==> config.mk <==
export PLATFORM = asap7
export DESIGN_NAME = uart_tx_scheduler_flat
export DESIGN_NICKNAME = d
export VERILOG_FILES = /design/src/rtl/uart_tx_scheduler_if.sv /design/src/rtl/uart_tx_scheduler.sv /design/src/flat_wrapper.sv
export SDC_FILE = /design/constraint.sdc
export NUM_CORES = 1
export LEC_CHECK = 0
export BUFFER_PORTS_ARGS = -buffer_cell BUFx2_ASAP7_75t_R
export CAP_MARGIN = 20
export CORE_MARGIN = 2
export CORE_UTILIZATION = 49
export CORNER = TC
export CTS_BUF_LIST = BUFx2_ASAP7_75t_R
export DETAILED_ROUTE_END_ITERATION = 8
export PLACE_DENSITY = 0.95
export SETUP_SLACK_MARGIN = 5.0
export SLEW_MARGIN = 20
export SYNTH_ARGS = -nofsm -noshare
export SYNTH_HDL_FRONTEND = slang
export SYNTH_SLANG_ARGS = --single-unit
==> constraint.sdc <==
# times in ps, capacitances in fF
create_clock -name CLK -period 340 [get_ports CLK]
set_input_delay 51 -clock CLK [delete_from_list [all_inputs] [get_ports CLK]]
set_output_delay 51 -clock CLK [all_outputs]
set_load 5 [all_outputs]
==> src/rtl/uart_tx_scheduler_if.sv <==
// Client request/ack bundle plus TX FIFO write/status lines for uart_tx_scheduler.
// master: the clients and FIFO environment. slave: the scheduler.
interface uart_tx_scheduler_if #(
  parameter int NUM_CLIENTS = 4
);
  logic [NUM_CLIENTS-1:0]   REQ;
  logic [8*NUM_CLIENTS-1:0] CLIENT_DATA;
  logic [NUM_CLIENTS-1:0]   CLIENT_LAST;
  logic [NUM_CLIENTS-1:0]   CLIENT_ACK;
  logic [NUM_CLIENTS-1:0]   GRANT;
  logic                     ABORT;
  logic [31:0]              TX_WD;
  logic                     TX_WE;
  logic [31:0]              TX_RD;
  logic                     BUSY;

  modport master (
    output REQ, CLIENT_DATA, CLIENT_LAST, TX_RD,
    input  CLIENT_ACK, GRANT, ABORT, TX_WD, TX_WE, BUSY
  );

  modport slave (
    input  REQ, CLIENT_DATA, CLIENT_LAST, TX_RD,
    output CLIENT_ACK, GRANT, ABORT, TX_WD, TX_WE, BUSY
  );
endinterface

==> src/rtl/uart_tx_scheduler.sv <==
// Round-robin scheduler that moves client byte streams into a UART TX FIFO.
// A packet owner keeps its grant until LAST or an idle timeout; bursts are
// capped at MAX_BURST bytes per empty-FIFO window so the FIFO never overflows.
module uart_tx_scheduler #(
  parameter int NUM_CLIENTS  = 4,
  parameter int MAX_BURST    = 31,
  parameter int IDLE_TIMEOUT = 255
) (
  input  logic                  CLK,
  input  logic                  RESET,
  uart_tx_scheduler_if.slave    bus
);
  localparam int IW  = (NUM_CLIENTS > 1) ? $clog2(NUM_CLIENTS) : 1;
  localparam int BW  = $clog2(MAX_BURST + 1);
  localparam int IDW = $clog2(IDLE_TIMEOUT + 1);

  typedef enum logic [2:0] {
    IDLE       = 3'd0,
    ARB        = 3'd1,
    WAIT_EMPTY = 3'd2,
    XFER       = 3'd3,
    SETTLE     = 3'd4
  } state_t;

  state_t                 state;
  logic [IW-1:0]          rr_ptr;
  logic [IW-1:0]          gidx;
  logic [NUM_CLIENTS-1:0] grant;
  logic [BW-1:0]          burst_cnt;
  logic [IDW-1:0]         idle_cnt;
  logic                   abort_q;

  logic                   timeout;
  logic                   req_g;
  logic                   last_g;
  logic                   wr;
  logic [7:0]             data_g;
  logic [IW-1:0]          gnext;
  logic                   arb_hit;
  logic [IW-1:0]          arb_idx;
  logic                   unused_rd;

  // Only the empty/idle flag of the FIFO status matters here.
  assign unused_rd = ^bus.TX_RD[31:1];

  assign timeout = (state == XFER) && (idle_cnt == IDW'(IDLE_TIMEOUT));
  assign req_g   = bus.REQ[gidx];
  assign last_g  = bus.CLIENT_LAST[gidx];
  // Zero-latency pass-through; reset and the abort cycle suppress the write.
  assign wr      = (state == XFER) && req_g && !timeout && !RESET;
  assign gnext   = (gidx == IW'(NUM_CLIENTS - 1)) ? '0 : gidx + 1'b1;

  assign bus.TX_WE      = wr;
  assign bus.CLIENT_ACK = wr ? grant : '0;
  assign bus.TX_WD      = {24'd0, data_g};
  assign bus.GRANT      = grant;
  assign bus.ABORT      = abort_q;
  assign bus.BUSY       = (state != IDLE);

  // Byte mux for the granted client.
  always_comb begin
    data_g = '0;
    for (int i = 0; i < NUM_CLIENTS; i++)
      if (gidx == IW'(i)) data_g = bus.CLIENT_DATA[8*i +: 8];
  end

  // First requester at or after rr_ptr; scanning downward lets the nearest win.
  always_comb begin
    int idx;
    logic [IW-1:0] ci;
    idx     = 0;
    ci      = '0;
    arb_hit = 1'b0;
    arb_idx = '0;
    for (int k = NUM_CLIENTS - 1; k >= 0; k--) begin
      idx = (int'(rr_ptr) + k) % NUM_CLIENTS;
      ci  = IW'(idx);
      if (bus.REQ[ci]) begin
        arb_hit = 1'b1;
        arb_idx = ci;
      end
    end
  end

  // Scheduler FSM with registered grant/abort and packet bookkeeping.
  always_ff @(posedge CLK) begin
    if (RESET) begin
      state     <= IDLE;
      rr_ptr    <= '0;
      gidx      <= '0;
      grant     <= '0;
      burst_cnt <= '0;
      idle_cnt  <= '0;
      abort_q   <= 1'b0;
    end else begin
      abort_q <= 1'b0;
      case (state)
        IDLE: if (|bus.REQ) state <= ARB;
        ARB: begin
          if (arb_hit) begin
            grant <= NUM_CLIENTS'(1) << arb_idx;
            gidx  <= arb_idx;
            state <= WAIT_EMPTY;
          end else begin
            state <= IDLE;
          end
        end
        WAIT_EMPTY: begin
          idle_cnt <= '0;
          if (bus.TX_RD[0]) begin
            burst_cnt <= '0;
            state     <= XFER;
          end
        end
        XFER: begin
          if (timeout) begin
            abort_q  <= 1'b1;
            grant    <= '0;
            rr_ptr   <= gnext;
            idle_cnt <= '0;
            state    <= SETTLE;
          end else if (wr) begin
            idle_cnt <= '0;
            if (burst_cnt != BW'(MAX_BURST)) burst_cnt <= burst_cnt + 1'b1;
            if (last_g) begin
              grant  <= '0;
              rr_ptr <= gnext;
              state  <= SETTLE;
            end else if (burst_cnt == BW'(MAX_BURST - 1)) begin
              state <= SETTLE;
            end
          end else begin
            idle_cnt <= idle_cnt + 1'b1;
          end
        end
        // One cycle for the FIFO empty flag to catch up with our writes.
        SETTLE: state <= (|grant) ? WAIT_EMPTY : IDLE;
        default: state <= IDLE;
      endcase
    end
  end
endmodule

==> src/flat_wrapper.sv <==
// flat-port wrapper written by rule: the top's interface ports become plain ports
module uart_tx_scheduler_flat 
#(
  parameter int NUM_CLIENTS  = 4,
  parameter int MAX_BURST    = 31,
  parameter int IDLE_TIMEOUT = 255
)
  (CLK, RESET, bus_REQ, bus_CLIENT_DATA, bus_CLIENT_LAST, bus_TX_RD, bus_CLIENT_ACK, bus_GRANT, bus_ABORT, bus_TX_WD, bus_TX_WE, bus_BUSY);
  uart_tx_scheduler_if #(.NUM_CLIENTS(NUM_CLIENTS)) bus_i ();
  input  logic CLK;
  input  logic RESET;
  input wire logic [$bits(bus_i.REQ)-1:0] bus_REQ;
  input wire logic [$bits(bus_i.CLIENT_DATA)-1:0] bus_CLIENT_DATA;
  input wire logic [$bits(bus_i.CLIENT_LAST)-1:0] bus_CLIENT_LAST;
  input wire logic [$bits(bus_i.TX_RD)-1:0] bus_TX_RD;
  output wire logic [$bits(bus_i.CLIENT_ACK)-1:0] bus_CLIENT_ACK;
  output wire logic [$bits(bus_i.GRANT)-1:0] bus_GRANT;
  output wire logic [$bits(bus_i.ABORT)-1:0] bus_ABORT;
  output wire logic [$bits(bus_i.TX_WD)-1:0] bus_TX_WD;
  output wire logic [$bits(bus_i.TX_WE)-1:0] bus_TX_WE;
  output wire logic [$bits(bus_i.BUSY)-1:0] bus_BUSY;
  assign bus_i.REQ = bus_REQ;
  assign bus_i.CLIENT_DATA = bus_CLIENT_DATA;
  assign bus_i.CLIENT_LAST = bus_CLIENT_LAST;
  assign bus_i.TX_RD = bus_TX_RD;
  assign bus_CLIENT_ACK = bus_i.CLIENT_ACK;
  assign bus_GRANT = bus_i.GRANT;
  assign bus_ABORT = bus_i.ABORT;
  assign bus_TX_WD = bus_i.TX_WD;
  assign bus_TX_WE = bus_i.TX_WE;
  assign bus_BUSY = bus_i.BUSY;
  uart_tx_scheduler #(.NUM_CLIENTS(NUM_CLIENTS), .MAX_BURST(MAX_BURST), .IDLE_TIMEOUT(IDLE_TIMEOUT)) u_core (.CLK(CLK), .RESET(RESET), .bus(bus_i));
endmodule
==> results of run 1 <==
critical path: cells and delay by family (launching register included):
kind	cells	cell delay, ps
flip-flops	1	81
AO/OA/AOI/OAI	1	39
buffers and inverters	1	26
AND/OR/NAND/NOR	3	92
cell type report:
cell class	instances	area, sq um
flip-flops and latches	25	7.30
inverters	20	0.962
clock buffers	3	0.219
tie cells	24	1.05
clock inverters	1	0.0875
well taps	54	1.57
fillers	306	20.3
multi-input cells	177	18.0
repair buffers	77	5.99
power groups by stage:
stage	sequential (uW)	clock, uW	combinational, uW
6_report	104	39.4	175
5_1_grt	104	42.4	183
2_1_floorplan	108	0	139
3_5_place_dp	108	0	167
3_3_place_gp	108	0	164
4_1_cts	103	39.3	173
cells in the mapped netlist, types with 2 or more instances:
library cell,count
INVx1,18
OR4x1,9
AO32x1,2
OA211x2,10
AND3x1,8
BUFx6f,3
NAND3x1,2
OAI21x1,6
DFFHQNx1,25
AND4x1,3
AO221x1,3
OR3x1,12
OA21x2,12
BUFx2,33
AND2x2,26
AOI221x1,3
NAND2x1,8
AO21x1,22
XOR2x2,4
AOI211x1,2
AO22x1,2
OR2x2,15
NOR2x1,19
AND5x1,4
routing by layer:
metal / GRT usage / routed length (um) / vias to the layer above
M4: 0.0298 / 87 / 49
M5: 0.0357 / 62 / 0
M3: 0.116 / 317 / 163
M2: 0.118 / 238 / 1222
M1: - / - / 993
M7: 0 / 0 / -
M6: 0 / 0 / 0
cell usage in the layout (no fill, tap or decap), types with 2 or more instances in the layout:
cell type and count:
AO21x1 22, NOR2x1 19, AND5x1 4, INVx1 18
BUFx3 21, AND2x2 26, OA211x2 10, AO221x1 3
AOI211x1 2, AND3x1 8, OR4x1 8, XOR2x2 4
AOI221x1 3, AND4x1 3, OAI21x1 6, BUFx2 58
OR3x1 12, NAND3x1 2, OA21x2 12, OR2x2 15
TIELOx1 24, DFFHQNx1 24, NAND2x1 8, AO32x1 2
AO22x1 2
registers in the layout (all words and copies together), names as in the netlist:
name	flops
u_core.gidx	2
u_core.bus.ABORT	1
u_core.bus.GRANT	4
u_core.idle_cnt	8
u_core.rr_ptr	2
u_core.burst_cnt	5
u_core.state	3
repair_timing:
action	CTS	global route
endpoints found under the setup margin	13	13
pin swaps	2	1
cloned	1	0
gates resized for setup	9	4
endpoints found under the hold margin	0	0
setup buffers	5	2
metrics by stage:
| stage | utilization | TNS, ps | instance area (sq um) |
|---|---|---|---|
| 6_report | 0.634 | -10.9 | 35.2 |
| 5_1_grt | 0.634 | -47.4 | 35.2 |
| 4_1_cts | 0.630 | -10.1 | 34.9 |
| 3_5_place_dp | 0.612 | 0 | 34.0 |
| 3_3_place_gp | 0.612 | 0 | 34.0 |
| 2_1_floorplan | - | 0 | 30.1 |
worst max path at each step:
stage                    startpoint                 to
floorplan            u_core.gidx[0]       bus_TX_WD[6]
global placement    u_core.state[0]          bus_TX_WE
detailed placement  u_core.state[0]          bus_TX_WE
CTS                  u_core.gidx[0]  bus_CLIENT_ACK[0]
global route         u_core.gidx[0]  bus_CLIENT_ACK[0]
finish               u_core.gidx[0]  bus_CLIENT_ACK[0]
cells by family (layout without fill, tap and decap cells):
kind of cell	Yosys count	in the layout	share of synthesized area
AND/OR/NAND/NOR	108	108	0.344
AO/OA/AOI/OAI	65	65	0.253
buffers and inverters	56	101	0.129
flip-flops	25	25	0.251
XOR/XNOR	4	4	0.0221
other	1	24	0.00150
==> run metrics, run 1 <==
Worst Tran Pin Value=78.0 ps; Worst-path clk slew=47 ps; Clock power frac=0.124; Critical R2R Launch=u_core.gidx[0]; worst hold path type=in -> reg; MaxCap Viol Count=0; CP Max Fanout=8; Port Buf Inserts=61; leakage=0.0312 uW; share of cells above drive strength 1=0.471; Comb pwr share=0.551; violated checks=setup timing; post-synth top area cell=DFFHQNx1; Die Y-Extent=11.7 um; Hold EP=u_core.bus.ABORT; mean post-synth cell area=0.112 sq um; routability cong.=0.520; clock root buffer=BUFx2; status=finished with violations; Vias=2427; synth top area cells=DFFHQNx1 (25%), BUFx2 (8.3%), AND2x2 (7.8%), AO21x1 (6.6%), NOR2x1 (5.7%); mapped cell area=29.1 sq um; ant diodes=0; gr usage total=0.0610; Synth cell types=32; # nets final=402; Non-Filler Instances=381; CTS tree=done; pwr/cell area=9050 nW/um^2; FF+latch count, synth=25; GRT overflow=0; hold_sp=RESET; Net Sw Frac=0.405; Syn Inst Count=259; fin crit share=1.01; die area=137 sq um; Setup-failing EPs final=5; CP startpoint kind=flop; total power=318 uW; Switch Pwr=129 uW; worst slack at placement=27.9 ps; internal power=189 uW; Post-synth top flop=DFFHQNx1; Hold Path Stages=4; critical-path cell list=NAND2x1, OA211x2, OR4x2, NOR2x1, BUFx3; via/cell ratio=6.37; Post-Route WL=705 um; sequential area share after synthesis=0.251; largest net degree at the start of global routing=20; Skew-Pair Late Insertion Delay=52 ps; R2R depth=7; synthesis warning total=1; Arr. time, crit path=292 ps; number of global-route vias before repair=2348; first-pass GRT wire length=1.11 mm; sequential fraction of design power=0.325; required time of the critical path=289 ps; crit end category=output port; Cells after DPL=369; CTS Buf Count=3; residual DRC count=0; Fin. Hold Viols=0; CTS Hold Bufs=0; RSZ-0062 raised after global routing=true; Critical Path Max Stage Delay=81 ps; Hold WS=41.2 ps; Post-DRT Antenna Nets=0; setup ws final=-2.60 ps; Worst Clk Skew=5.61 ps; Max Freq=2.92 GHz; r2r endpoint=u_core.burst_cnt[3]; H-tree depth=1; drt first-iter violations=82; dpl hpwl=587 um; Core ar.=55.5 sq um; ys async rst share=0; average wire per cell in the routed design=1.85 um; TritonCTS Sinks=25; Max-slew headroom=0.756; clk buf depth=2; Initial Utilization=0.524; row count=27; VDD IR max=2.27 mV; Slowest cell on crit path=DFFHQNx2; Die W=11.7 um; post-synth top area share=0.251; IO Count=117; Tmin final=343 ps; Slew Viols, Final=0; reg-to-reg slack, setup=37 ps; Initial DRT Pass Iterations=3; Crit Path Category=reg -> out; Area growth syn-to-layout=21.0%
(Power assumes the default switching activity.)
==> run 2, diff against run 1 <==
- CORE_MARGIN: 2 -> 1
==> run metrics, run 2 (same netlist as run 1, synthesis figures left out) <==
status=finished clean; clk buf depth=2; Core ar.=58.0 sq um; GRT overflow=0; VDD IR max=2.10 mV; dpl hpwl=481 um; required time of the critical path=289 ps; number of global-route vias before repair=2341; IO Count=117; ant diodes=0; share of cells above drive strength 1=0.469; fin util=0.612; Post-DRT Antenna Nets=0; fin crit share=0.996; MaxCap Viol Count=0; Most flops, register=u_core.idle_cnt; clock root buffer=BUFx2; Worst Tran Pin Value=77.7 ps; Arr. time, crit path=288 ps; routability cong.=0.536; row count=28; CP top delay family=simple AND/OR/NAND/NOR gates; critical-path cell list=NAND2x1, OA211x2, OR4x2, NOR2x1, BUFx3; Crit Path Category=reg -> out; leakage=0.0314 uW; Die Y-Extent=9.70 um; Max-slew headroom=0.757; number of flip-flops in the largest register=8; most common cell after layout, fill and taps aside=BUFx2; average wire per cell in the routed design=1.57 um; Skew-Pair Late Insertion Delay=51 ps; Critical Path Max Stage Delay=80 ps; Initial DRT Pass Iterations=4; pwr/cell area=9100 nW/um^2; Fin. Hold Viols=0; gr usage total=0.0756; CP Max Fanout=6; CP startpoint kind=flop; Max Freq=2.95 GHz; hold_sp=RESET; Initial Utilization=0.502; Die W=9.70 um; residual DRC count=0; commonest cells after routing, fill and taps aside=BUFx2 (51), AND2x2 (25), TIELOx1 (24), DFFHQNx1 (24), AO21x1 (22); Vias=2417; # nets final=401; Worst Clk Skew=6.33 ps; number of buffers and inverters on the critical path=1; Hold WS=44.4 ps; Setup-failing EPs final=0; Slowest cell on crit path=DFFHQNx2; Port Buf Inserts=61; drt first-iter violations=52; Tmin final=338 ps; r2r endpoint=u_core.state[0]; Area growth syn-to-layout=22.0%; Worst-path clk slew=44 ps; crit end category=output port; via/cell ratio=6.33; first-pass GRT wire length=965 um; die area=94.1 sq um; RSZ-0062 raised after global routing=true; CTS Buf Count=3; R2R depth=6; H-tree depth=1; worst hold path type=in -> reg; Slew Viols, Final=0; reg-to-reg slack, setup=51 ps; FILL cells=282; TritonCTS Sinks=25; Critical R2R Launch=u_core.gidx[0]; Post-Route WL=600 um; largest net degree at the start of global routing=20; Hold EP=u_core.bus.ABORT; CTS tree=done; Hold Path Stages=4
==> run 2: final cells by class <==
cell class | instances | area, sq um | share of cell area
multi-input combinational | 177 | 18.1 | 0.509
clock buffer | 3 | 0.219 | 0.00617
inverter | 20 | 0.962 | 0.0271
timing repair buffer | 76 | 6.18 | 0.174
clock inverter | 1 | 0.0583 | 0.00164
sequential | 25 | 7.30 | 0.206
tie | 24 | 1.05 | 0.0296
tap | 56 | 1.63 | 0.0461
==> run 2: power by group <==
group	leakage, uW	total (uW)	internal, uW	switching (uW)
clock network	0.000256	36.2	9.99	26.2
registers	0.00556	104	97.0	6.85
logic	0.0256	183	88.0	94.7
total	0.0314	323	195	128
==> run 2: worst max path at each step <==
stage | cells after the start | startpoint | slack (ps) | endpoint
2_1_floorplan | 6 | u_core.gidx[0] | 58 | bus_TX_WD[6]
3_3_place_gp | 6 | u_core.gidx[0] | 23 | u_core.state[0]
3_5_place_dp | 6 | u_core.gidx[0] | 22 | u_core.state[0]
4_1_cts | 6 | u_core.gidx[0] | 3 | bus_TX_WD[5]
5_1_grt | 5 | u_core.gidx[0] | -6 | bus_CLIENT_ACK[1]
6_report | 5 | u_core.gidx[0] | 2 | bus_CLIENT_ACK[2]
==> run 2: per-stage QoR <==
| step | instances | setup TNS, ps | setup slack [ps] | cell area, sq um | power (uW) |
|---|---|---|---|---|---|
| 6_report | 382 | 0 | 1.50 | 35.5 | 323 |
| 3_5_place_dp | 370 | 0 | 21.7 | 33.9 | 272 |
| 3_3_place_gp | 370 | 0 | 23.1 | 33.9 | 270 |
| 2_1_floorplan | 282 | 0 | 58.3 | 30.1 | 248 |
| 5_1_grt | 382 | -27.2 | -6.32 | 35.5 | 332 |
| 4_1_cts | 380 | 0 | 3.38 | 34.9 | 311 |
==> run 2: worst register-to-register path, delay by kind of cell (launching register included) <==
family | cells | stage delay (ps)
compound gates | 3 | 106
flops | 1 | 83
buf+inv | 2 | 58
simple gates | 1 | 47
==> run 2: routing by layer <==
metal  wire, um  global-route usage  vias up
M7            0                   0        -
M6            0                   0        0
M5           23              0.0259        0
M4           98              0.0481       33
M3          267               0.143      181
M2          209               0.154     1212
M1            -                   -      991
==> run 2: timing repair <==
action                     4_1_cts  5_1_grt
pin swaps                        2        2
hold buffers                     0        0
setup endpoints to repair       13       13
setup buffers                    6        2
resized for setup                9       18
cloned                           0        0
==> run 3, diff against run 2 <==
- ABC_AREA: not set -> 1
- CORE_UTILIZATION: 49 -> 50
- SKIP_LAST_GASP: not set -> 1
==> run metrics, run 3 <==
status=finished clean; CTS Buf Count=3; mean post-synth cell area=0.110 sq um; FILL cells=332; routability cong.=0.524; die area=103 sq um; commonest cells after routing, fill and taps aside=BUFx2 (60), INVx1 (44), NOR2x1 (30), NAND2x1 (29), TIELOx1 (24); Synth cell types=32; synth top area cells=DFFHQNx1 (22%), NAND2x1 (8.2%), NOR2x1 (7.9%), AOI21x1 (6.7%), BUFx2 (6.1%); Die Y-Extent=10.2 um; fin area=40.3 sq um; Comb pwr share=0.560; number of flip-flops in the largest register=8; MaxCap Viol Count=0; Core ar.=63.4 sq um; Vias=2658; fin crit share=0.971; total power=332 uW; Area growth syn-to-layout=21.1%; H-tree depth=1; ant diodes=0; Post-DRT Antenna Nets=0; Synth top cells by count=INVx1 (45), NAND2x1 (31), NOR2x1 (30); Max Freq=3.03 GHz; critical path depth=6; synthesis warning total=1; sequential fraction of design power=0.327; required time of the critical path=289 ps; CP startpoint kind=flop; first-pass GRT wire length=1.10 mm; Die W=10.2 um; Net Sw Frac=0.441; pwr/cell area=8240 nW/um^2; DR WL M3=339 um; RSZ-0062 raised after global routing=true; clock root buffer=BUFx2; CTS Hold Bufs=0; Critical R2R Launch=u_core.state[0]; IO Count=117; mapped cell area=33.2 sq um; gr usage total=0.0808; most common cell after layout, fill and taps aside=BUFx2; post-synth top area share=0.219; crit end category=output port; Clock power frac=0.113; Setup-failing EPs final=0; Port Buf Inserts=61; M2 wire length=232 um; row count=29; Arr. time, crit path=279 ps; worst hold path type=in -> reg; Crit Path Category=reg -> out; number of global-route vias before repair=2565; Most flops, register=u_core.idle_cnt; area taken by flip-flops and latches=7.33 sq um; TritonCTS Sinks=25; Worst Clk Skew=6.58 ps; Switch Pwr=146 uW; average wire per cell in the routed design=1.61 um; Fin. Hold Viols=0; clk buf depth=2; share of cells above drive strength 1=0.388; residual DRC count=0; GRT overflow=0; CTS tree=done; Worst-path clk slew=47 ps; critical-path cell list=NOR2x1, AND3x2, AND2x2, NOR2x1, AND2x2, BUFx6f; dpl hpwl=570 um; R2R depth=10; Initial DRT Pass Iterations=4; top-count cell post-synth=INVx1; r2r endpoint=u_core.burst_cnt[0]; DR WL M4=111 um; # nets final=454; Worst Setup EP=bus_CLIENT_ACK[1]; Worst Tran Pin Value=102 ps; post-synth top area cell=DFFHQNx1; Tmin final=330 ps; Max-slew headroom=0.681; Syn Inst Count=303; drt first-iter violations=92; multi-input logic area=21.1 sq um; ys async rst share=0; Initial Utilization=0.524; sequential area share after synthesis=0.219; Skew-Pair Late Insertion Delay=52 ps; Post-Route WL=702 um; CP top delay family=simple AND/OR/NAND/NOR gates; reg-to-reg slack, setup=21 ps; Slew Viols, Final=0; internal power=185 uW; fin util=0.635; Slowest cell on crit path=DFFHQNx1; leakage=0.0359 uW; Area after DPL=38.2 sq um; via/cell ratio=6.08; CP Max Fanout=5; FF+latch count, synth=25; VDD IR max=2.53 mV; crit path from=u_core.idle_cnt[2]; number of buffers and inverters on the critical path=1; Post-synth top flop=DFFHQNx1; Critical Path Max Stage Delay=72 ps; largest net degree at the start of global routing=16
[run 3: changes by cell type in the layout (fill, tap and decap cells not counted), sizes merged, moves of 6 or more]
cell   change
AND3      +11
AO21      -16
AOI21     +19
INV       +29
NAND2     +27
NOR2      +19
OA21       -7
OA211     -10
OA22       +6
OAI21     +11
OR2       -13
OR3       -10
OR4        -8
[run 3: power groups by stage]
| stage | clock network [uW] | logic [uW] | registers [uW] |
|---|---|---|---|
| detailed placement | 0 | 168 | 116 |
| finish | 37.4 | 186 | 109 |
| CTS | 36.7 | 176 | 111 |
| global route | 39.1 | 193 | 109 |
| floorplan | 0 | 149 | 112 |
| global placement | 0 | 166 | 116 |
[run 3: worst min-delay path by stage]
stage | cells after the start | from | slack (ps) | to
floorplan | 1 | u_core.burst_cnt[4] | 53 | u_core.burst_cnt[4]
global placement | 1 | u_core.burst_cnt[4] | 55 | u_core.burst_cnt[4]
detailed placement | 1 | u_core.burst_cnt[4] | 55 | u_core.burst_cnt[4]
CTS | 3 | bus_TX_RD[0] | 22 | u_core.burst_cnt[4]
global route | 3 | bus_TX_RD[0] | 20 | u_core.burst_cnt[4]
finish | 3 | RESET | 20 | u_core.bus.ABORT
[run 3: repair_timing]
item                       CTS  global route
pin swaps                    9             8
setup endpoints to repair   13             9
setup buffers                8             6
gates resized for setup     14             5
[run 3: cell type report]
class / count / area share
Inverter: 49 / 0.0590
Clock inverter: 1 / 0.00145
Sequential cell: 25 / 0.182
Clock buffer: 3 / 0.00543
Multi-Input combinational cell: 197 / 0.524
Tap cell: 58 / 0.0420
Timing Repair Buffer: 80 / 0.160
Tie cell: 24 / 0.0261
[run 3: cell families after synthesis]
kind of cell,after synthesis,share of synthesized area
AOI/OAI and AO/OA,68,0.251
xor gates and xnor gates,4,0.0193
buffers and inverters,80,0.149
DFF,25,0.219
other,1,0.00132
and+or+nand+nor,125,0.360
[run 3: through the flow]
stage	TNS [ps]	hold WS [ps]	cells	setup WS, ps
finish	0	20.4	437	9.70
global route	0	19.8	437	3.11
CTS	-0.209	22.2	431	-0.134
detailed placement	0	55.2	419	3.98
global placement	0	55.1	419	8.75
floorplan	0	53.2	326	42.4
[run 3: per-layer routing]
| layer | part of all wire | up-vias | track usage |
|---|---|---|---|
| M1 | - | 1080 | - |
| M2 | 0.33 | 1364 | 0.175 |
| M3 | 0.48 | 191 | 0.171 |
| M4 | 0.16 | 23 | 0.0270 |
| M5 | 0.026 | 0 | 0.0164 |
| M6 | 0 | 0 | 0 |
| M7 | 0 | - | 0 |
[run 3: tightest hold or removal path: stages]
cell    delay, ps
BUFx2          15
NOR2x1         12
AND3x1         16
